File: src/rtl/alu_pipe_datapath.sv
// Pipelined register-file / ALU datapath.
// Stage S1 latches forwarded operands, stage S2 registers the ALU result.
// Write-back to the register file happens one edge after the result is registered.
// Full forwarding from S1 (combinational ALU result) and S2 (registered result)
// lets dependent ops issue on consecutive cycles with no stalls.
module alu_pipe_datapath #(
  parameter int DATA_WIDTH          = 32,
  parameter int REG_FILE_ADDR_WIDTH = 5,
  parameter int A0_INDEX            = 10
) (
  input  logic                           clk,
  input  logic                           rst,
  input  logic                           in_valid,
  input  logic                           ALUsrc,
  input  logic [2:0]                     ALUctrl,
  input  logic [REG_FILE_ADDR_WIDTH-1:0] AD1,
  input  logic [REG_FILE_ADDR_WIDTH-1:0] AD2,
  input  logic [REG_FILE_ADDR_WIDTH-1:0] AD3,
  input  logic                           WE3,
  input  logic [DATA_WIDTH-1:0]          ImmOp,
  output logic                           out_valid,
  output logic [DATA_WIDTH-1:0]          ALUout,
  output logic                           EQ,
  output logic [DATA_WIDTH-1:0]          a0
);

  localparam int DW    = DATA_WIDTH;
  localparam int AW    = REG_FILE_ADDR_WIDTH;
  localparam int NREGS = 1 << AW;
  localparam int SHW   = $clog2(DATA_WIDTH);
  localparam logic [AW-1:0] A0_ADDR = AW'(A0_INDEX);

  typedef enum logic [2:0] {
    OP_ADD = 3'b000,
    OP_SUB = 3'b001,
    OP_AND = 3'b010,
    OP_OR  = 3'b011,
    OP_XOR = 3'b100,
    OP_SLL = 3'b101,
    OP_SRL = 3'b110,
    OP_SLT = 3'b111
  } alu_op_e;

  // Architectural register file.
  logic [DW-1:0] regs [NREGS];

  // S1: operand latch.
  logic          s1_valid;
  logic [DW-1:0] s1_op1;
  logic [DW-1:0] s1_op2;
  alu_op_e       s1_ctrl;
  logic [AW-1:0] s1_ad3;
  logic          s1_we;

  // S2: result register plus write-back destination.
  logic          s2_we;
  logic [AW-1:0] s2_ad3;

  // Combinational ALU outputs for the op held in S1.
  logic [DW-1:0] alu_res;
  logic          alu_eq;

  // Forwarded operands for the op being issued this cycle.
  logic [DW-1:0] fwd1;
  logic [DW-1:0] fwd2;

  // ALU evaluation of the S1 op.
  always_comb begin
    // NOTE: every always_comb output gets a default first so no path leaves it
    // unassigned, which would otherwise infer a latch.
    alu_res = '0;
    alu_eq  = (s1_op1 == s1_op2);
    unique case (s1_ctrl)
      OP_ADD: alu_res = s1_op1 + s1_op2;
      OP_SUB: alu_res = s1_op1 - s1_op2;
      OP_AND: alu_res = s1_op1 & s1_op2;
      OP_OR:  alu_res = s1_op1 | s1_op2;
      OP_XOR: alu_res = s1_op1 ^ s1_op2;
      OP_SLL: alu_res = s1_op1 << s1_op2[SHW-1:0];
      OP_SRL: alu_res = s1_op1 >> s1_op2[SHW-1:0];
      OP_SLT: alu_res = {{(DW-1){1'b0}}, ($signed(s1_op1) < $signed(s1_op2))};
      default: alu_res = '0;
    endcase
  end

  // Source 1 forwarding: x0, then youngest in-flight producer, then register file.
  always_comb begin
    fwd1 = regs[AD1];
    if (AD1 == '0)
      fwd1 = '0;
    else if (s1_valid && s1_we && (s1_ad3 == AD1))
      fwd1 = alu_res;
    else if (out_valid && s2_we && (s2_ad3 == AD1))
      fwd1 = ALUout;
  end

  // Source 2 forwarding, same priority as source 1.
  always_comb begin
    fwd2 = regs[AD2];
    if (AD2 == '0)
      fwd2 = '0;
    else if (s1_valid && s1_we && (s1_ad3 == AD2))
      fwd2 = alu_res;
    else if (out_valid && s2_we && (s2_ad3 == AD2))
      fwd2 = ALUout;
  end

  // S1 operand latch; a write to x0 is turned into no write here.
  always_ff @(posedge clk or negedge rst) begin
    // NOTE: sequential state uses non-blocking assignments so every flop samples
    // pre-edge values regardless of block evaluation order.
    if (!rst) begin
      s1_valid <= 1'b0;
      s1_op1   <= '0;
      s1_op2   <= '0;
      s1_ctrl  <= OP_ADD;
      s1_ad3   <= '0;
      s1_we    <= 1'b0;
    end else begin
      s1_valid <= in_valid;
      if (in_valid) begin
        s1_op1  <= fwd1;
        s1_op2  <= ALUsrc ? ImmOp : fwd2;
        s1_ctrl <= alu_op_e'(ALUctrl);
        s1_ad3  <= AD3;
        s1_we   <= WE3 && (AD3 != '0);
      end
    end
  end

  // S2 result register; result and EQ hold when no op completes.
  always_ff @(posedge clk or negedge rst) begin
    if (!rst) begin
      out_valid <= 1'b0;
      ALUout    <= '0;
      EQ        <= 1'b0;
      s2_ad3    <= '0;
      s2_we     <= 1'b0;
    end else begin
      out_valid <= s1_valid;
      if (s1_valid) begin
        ALUout <= alu_res;
        EQ     <= alu_eq;
        s2_ad3 <= s1_ad3;
        s2_we  <= s1_we;
      end
    end
  end

  // Register file write-back from S2.
  always_ff @(posedge clk or negedge rst) begin
    // NOTE: the register file is architecturally cleared on reset, so this
    // array is built from resettable flops rather than a RAM macro.
    if (!rst) begin
      regs <= '{default: '0};
    end else if (out_valid && s2_we) begin
      regs[s2_ad3] <= ALUout;
    end
  end

  // a0 mirrors committed state only, never forwarded values.
  assign a0 = regs[A0_ADDR];

endmodule

File: config.mk
export PLATFORM = asap7
export DESIGN_NAME = alu_pipe_datapath
export DESIGN_NICKNAME = d
export VERILOG_FILES = /design/src/rtl/alu_pipe_datapath.sv
export SDC_FILE = /design/constraint.sdc
export NUM_CORES = 2
export LEC_CHECK = 0
export CAP_MARGIN = 20
export CORE_MARGIN = 0.75
export CORE_UTILIZATION = 65
export CORNER = WC
export DETAILED_ROUTE_END_ITERATION = 8
export DONT_BUFFER_PORTS = 1
export PLACE_DENSITY_LB_ADDON = 0.2
export SKIP_CTS_REPAIR_TIMING = 1
export SYNTH_ARGS = -nofsm -noshare
export SYNTH_HDL_FRONTEND = slang
export SYNTH_SLANG_ARGS = --single-unit
File: constraint.sdc
# times in ps, capacitances in fF
create_clock -name clk -period 915 [get_ports clk]
set_input_delay 45.75 -clock clk [delete_from_list [all_inputs] [get_ports clk]]
set_output_delay 45.75 -clock clk [all_outputs]
set_load 3 [all_outputs]
======== Word-level counts from Yosys, hierarchy flattened ========
Index checks and enable logic that the tools add are counted.
storage, ports and cells
  input port bits ......................... 55
  logic and storage cells ................. 99
  output and inout port bits .............. 66
  flip-flop bits (word level) ............. 1138
cells by class
  magnitude comparators ................... 5
  eq/ne operators ......................... 12
  muxes and demuxes ....................... 17
  bitwise logic cells ..................... 6
  reduce and logical (&&, ||, !) cells .... 12
  shift-type cells ........................ 2
  add/subtract/negate cells ............... 2
operators with widths
  kind                                                         number
  bitwise mux 1024 bit                                         1
  two-way mux 32 bit                                           12
  binary-select mux 32 bit (select 5 bit)                      2
  case mux 32 bit (8 select lines)                             1
  demux 32 bit (select 5 bit)                                  1
  adder 32 bit                                                 1
  bitwise AND 32 bit                                           1
  == test 32 bit                                               1
  less-than comparator 32 bit                                  1
  OR 32 bit                                                    1
  << shifter 32 x 5 -> 32 bit                                  1
  >> shifter 32 x 5 -> 32 bit                                  1
  subtractor 32 bit                                            1
  bitwise XOR 32 bit                                           1
  == test 5 bit                                                4
  greater-or-equal comparator 6 bit (second input constant)    3
  inverter 5 -> 6 bit                                          3
  == test 3 bit (second input constant)                        4
  zero test 5 bit                                              2
  logical AND 1 bit                                            8
  == test 3 x 2 -> 1 bit (second input constant)               2
  less-than comparator 6 x 1 -> 1 bit (second input constant)  1
  nonzero test 5 bit                                           1
  == test 3 x 1 -> 1 bit (second input constant)               1
  zero test 3 bit                                              1

======== Longest topological paths before layout ========
  depth in word-level cells ............... 8
  depth in mapped cells ................... 15
  gate-level depth less buffers ........... 12

======== Worst setup path after synthesis ========
Ideal clock, no wire load.
  kind .................................... register -> register
  start ................................... reg s1_op2[1]
  end ..................................... reg s1_op2[26]
  clock period less this slack ............ 838.0 ps
  slack ................................... 77.0 ps
  data arrival time ....................... 804.7 ps
  required time ........................... 881.7 ps
  cell stages (with the launch flop) ...... 16
  buffers on the path ..................... 3
  setup time .............................. 33.3 ps
  cells stage by stage .................... DFFASRHQNx1 > INVx1 > BUFx2 > BUFx2 > FAx1 > MAJx2 > MAJx2 > OA221x2 > OA21x2 > OA211x2 > OR2x2 > OA211x2 > OA21x2 > NAND2x1 > OA211x2 > BUFx2
between the ends
  cells in the longest elaborated chain, start to end .. 5
RTL lines
  element                                          RTL line  text
  from (decl)                                      50        logic [DW-1:0] s1_op2;
  from (signal assigned)                           123       s1_op2 <= ALUsrc ? ImmOp : fwd2;
  subtractor 32 bit, or another cell as far along  75        OP_SUB: alu_res = s1_op1 - s1_op2;
  case mux 32 bit (8 select lines) *               73        unique case (s1_ctrl)
  two-way mux 32 bit *                             102       else if (s1_valid && s1_we && (s1_ad3 == AD2))
  two-way mux 32 bit *                             100       if (AD2 == '0)
  two-way mux 32 bit *                             123
Mark *: on every way between the ends. The rest lies on a longest branch, timed or not.
A chain may end at the register's enable or synchronous reset.

======== Worst setup path after layout ========
  start ................................... in AD1[1]
  end ..................................... reg s1_op1[18]
between the ends
  cells in the longest elaborated chain, start to end .. 7
RTL lines
  element                                                 RTL line  text
  from (decl)                                             16        input logic [REG_FILE_ADDR_WIDTH-1:0] AD1,
  inverter 5 -> 6 bit (implied by the code)               88        fwd1 = regs[AD1];
  binary-select mux 32 bit (select 5 bit)                 88
  two-way mux 32 bit (implied by the code) (2 in series)  88
  two-way mux 32 bit                                      93        else if (out_valid && s2_we && (s2_ad3 == AD1))
  two-way mux 32 bit                                      91        else if (s1_valid && s1_we && (s1_ad3 == AD1))
  two-way mux 32 bit *                                    89        if (AD1 == '0)
  to (signal assigned)                                    122       s1_op1 <= fwd1;
  to (decl)                                               49        logic [DW-1:0] s1_op1;
Mark *: on every way between the ends. The rest lies on a longest branch, timed or not. The select of a mux whose other input is x is not followed.

==> results by group <==
Run status
  – Status: finished, violations left
  – Failing checks: negative hold slack, max-slew violations, negative setup slack

Critical path
  – CP max-delay cell: OA211x2
  – Arr. time, crit path: 1037 ps
  – Max incr delay on CP: 92 ps
  – Crit path max-delay family: buffers and inverters
  – CP cell instances: BUFx24 -> BUFx24 -> BUFx24 -> BUFx24 -> BUFx24 -> BUFx24 -> OA211x2 -> OR3x1 -> OA211x2 -> OR3x1 -> AND3x1 -> OA221x2 -> AO21x1
  – Worst path bufs/invs: 6
  – CP dominant cell by count: BUFx24
  – Worst-path fanout max: between 100 and 150
  – CP endpoint kind: flop
  – WP data required: ~1000 ps
  – CP Class: primary input to flop
  – Startpoint Class: primary input

Drt
  – Drt total wl: 36,600 um
  – Vias per cell: 9.49
  – DRT Pass-1 Iters: 6
  – Initial drt markers: 3,710
  – Vias post-DR: 100,000
  – WL/cell: approximately 3.5 um
  – DRC viols: 0
  – Post-DRT Antenna Nets: 0

Timing
  – Max_slew headroom: -41.7%
  – Worst hold slack: -2.92 ps
  – Clock skew: between 15 and 20 ps
  – Worst setup margin: -2.22 ps
  – Sum Neg Setup Slack: -2.22 ps
  – Minimum clock period after layout: just over 900 ps
  – Slew Viols, Final: 294
  – Slew @ Worst Pin: between 400 and 500 ps
  – Max Fclk: 1090 MHz
  – Final setup viols: 1
  – Final Cycle Share: 100%
  – Final hold violation count: 1
  – RSZ-0062 raised after global routing: no

Layout
  – Final Non-Filler Cells: 10,600
  – Final nets: 10,200
  – Diodes inserted: 0
  – Share of layout cells above drive strength 1: 34.9%
  – Filler cells: 9,670
  – Area grow syn2layout: 5.44%

Synthesis
  – Synthesized flop and latch total: between 1,000 and 1,500
  – Ranking of synthesized cells by area: DFFASRHQNx1 36%, OA211x2 11%, OA21x2 11%, NAND2x1 10%, AO21x1 8.1%
  – Synth top cells by count: 1,422 x NAND2x1, 1,272 x OA21x2, 1,138 x DFFASRHQNx1, 1,126 x OA211x2, 1,117 x AO21x1
  – Yosys warns: 1
  – Cell taking the most area after synthesis: DFFASRHQNx1
  – Avg Cell Area, Syn: 0.126 um^2
  – Post-synthesis cell area: 1210 um^2
  – Synth top area share: a little over a third
  – Register area share after synthesis: 35.7%
  – Most frequent cell after synthesis: NAND2x1
  – Synth async-reset ratio: 100%
  – Mapped Cells: 9,601
  – Ys flop type: DFFASRHQNx1
  – Distinct cells, synth: 45

Placed design
  – Routability congestion estimate: about 0.71
  – DP HPWL: 22,100 um
  – Post-placement cell count: about 10,000
  – Port bufs: 0

GRT
  – Largest net degree at the start of global routing: between 300 and 400
  – Number of global-route vias before repair: 84,700
  – First-pass GRT wire length: between 50,000 and 60,000 um
  – Total global routing overflow: 0
  – Total track usage: 21.1%

Job
  – Max_cap viols: 0

Floorplanning
  – Core area: approximately 1800 um^2
  – Starting Density: 65.3%
  – Die width: 44.6 um
  – Die area: 1990 um^2
  – Die Y-Extent: between 40 and 50 um
  – Row count: 159
  – Io pins: 121

Power and ir drop
  – Part of the power in combinational logic: a little over two fifths
  – Share of power burned in registers: 36.5%
  – Pleak: 12,200 nW
  – Switching portion of total power: roughly a third
  – Power Internal: 3.77 mW
  – NetSw: 2.01 mW
  – PwrDens: 4550 nW/um^2
  – VDD IR max: ~2500 uV
  – Clock power share: between 15 and 20%

Clock network
  – Root Driver: BUFx16f
  – Clock latency on the worst-skew pair: 139 ps
  – H-tree depth reported by CTS: 3
  – Clock buffer depth: 3
  – TritonCTS buffer count: between 60 and 70
  – TritonCTS clock tree: done
  – CTS clock-pin slew for the worst setup and hold paths: 22 ps
  – Clock sinks: 1,138

Worst hold path
  – Hold crit path type: primary input to flop
[placed cells by master (no fill, tap or decap), drive strengths merged, types with 13 or more instances in the layout]
master        n
MAJ          56
OR2         178
DFFASRHQN  1138
OA21       1272
AOI21        38
NAND2      1423
OAI21        47
AO22         18
TIEHI      1138
AO32         26
OA22         36
AND4         18
INV         638
OA211      1126
AND3        156
BUF         452
AND2        242
AO221        46
XNOR2        48
AOI221       13
OR4          28
AO21       1118
NOR2        175
XOR2         28
OR3         614
OAI22        20
[flip-flops by register name (all words and copies together) (netlist names), 3 cells and up]
signal / count
s2_ad3: 5
s1_op1: 32
regs: 992
s1_op2: 32
s1_ad3: 5
s1_ctrl: 3
ALUout: 32
a0: 32
[routing by layer]
metal | track usage [%] | vias up | wire (um) | part of all wire [%]
M4 | 10.3 | 1206 | 8050 | 22
M6 | 0.228 | 8 | 124 | 0.34
M2 | 47.0 | 53500 | 9830 | 27
M5 | 4.35 | 93 | 1150 | 3.1
M7 | 0.163 | - | 14 | 0.038
M3 | 42.0 | 12200 | 17500 | 48
M1 | - | 33300 | - | -
[worst register-to-register path: cells and delay by family, from the launching register on]
kind | cells | stage delay, ps
compound gates | 6 | 317
fa+ha+maj | 3 | 184
simple gates | 2 | 62
buf+inv | 3 | 128
flops | 1 | 129
[metrics by stage]
stage	total power [mW]	instance area (um^2)	utilization (%)	hold slack, ps	setup slack (ps)
floorplan	4.31	1260	-	17.5	77.0
global placement	4.53	1220	65.9	20.6	142
detailed placement	4.57	1220	65.9	19.7	133
CTS	5.69	1260	68.0	-138	118
global route	5.92	1270	68.9	-9.68	19.9
finish	5.79	1270	68.9	-2.92	-2.22
[power groups by stage]
| stage | logic, mW | clock network [mW] | registers (mW) |
|---|---|---|---|
| 3_3_place_gp | 2.42 | 0 | 2.11 |
| 3_5_place_dp | 2.45 | 0 | 2.12 |
| 4_1_cts | 2.46 | 1.13 | 2.11 |
| 2_1_floorplan | 2.26 | 0 | 2.05 |
| 5_1_grt | 2.62 | 1.16 | 2.14 |
| 6_report | 2.55 | 1.13 | 2.12 |
[worst paths after layout]
path / from / to / slack (ps) / cells after the start
worst min register to register: regs[543]$_DFFE_PN0P_ / regs[543]$_DFFE_PN0P_ / 99 / 1
worst max register to register: s1_op2[1]$_DFFE_PN0P_ / s1_op2[26]$_DFFE_PN0P_ / 62 / 14
worst min-delay path: in_valid / s1_valid$_DFF_PN0_ / -3 / 2
min in group asynchronous: rst / regs[592]$_DFFE_PN0P_ / 26 / 6
worst max-delay path: AD1[1] / s1_op1[18]$_DFFE_PN0P_ / -2 / 13
max in group asynchronous: rst / regs[346]$_DFFE_PN0P_ / 360 / 10
[final cells by class]
| cell class | count | area (um^2) | area share [%] |
|---|---|---|---|
| Tap cell | 398 | 11.6 | 0.911 |
| Multi-Input combinational cell | 6798 | 673 | 52.8 |
| Inverter | 613 | 27.8 | 2.18 |
| Tie cell | 1138 | 49.8 | 3.91 |
| Clock buffer | 96 | 34.5 | 2.70 |
| Timing Repair Buffer | 356 | 41.9 | 3.29 |
| Clock inverter | 31 | 4.34 | 0.341 |
| Sequential cell | 1138 | 431 | 33.9 |
[kinds of logic after synthesis]
group                      share of synthesized area, %
DFF                                                35.7
buffers and inverters                              8.62
xor gates and xnor gates                           1.01
AOI/OAI and AO/OA                                  33.2
and+or+nand+nor                                    20.8
other                                           0.00362
adders and majority gates                         0.642
No activity file was read; power rests on OpenSTA's default activity.
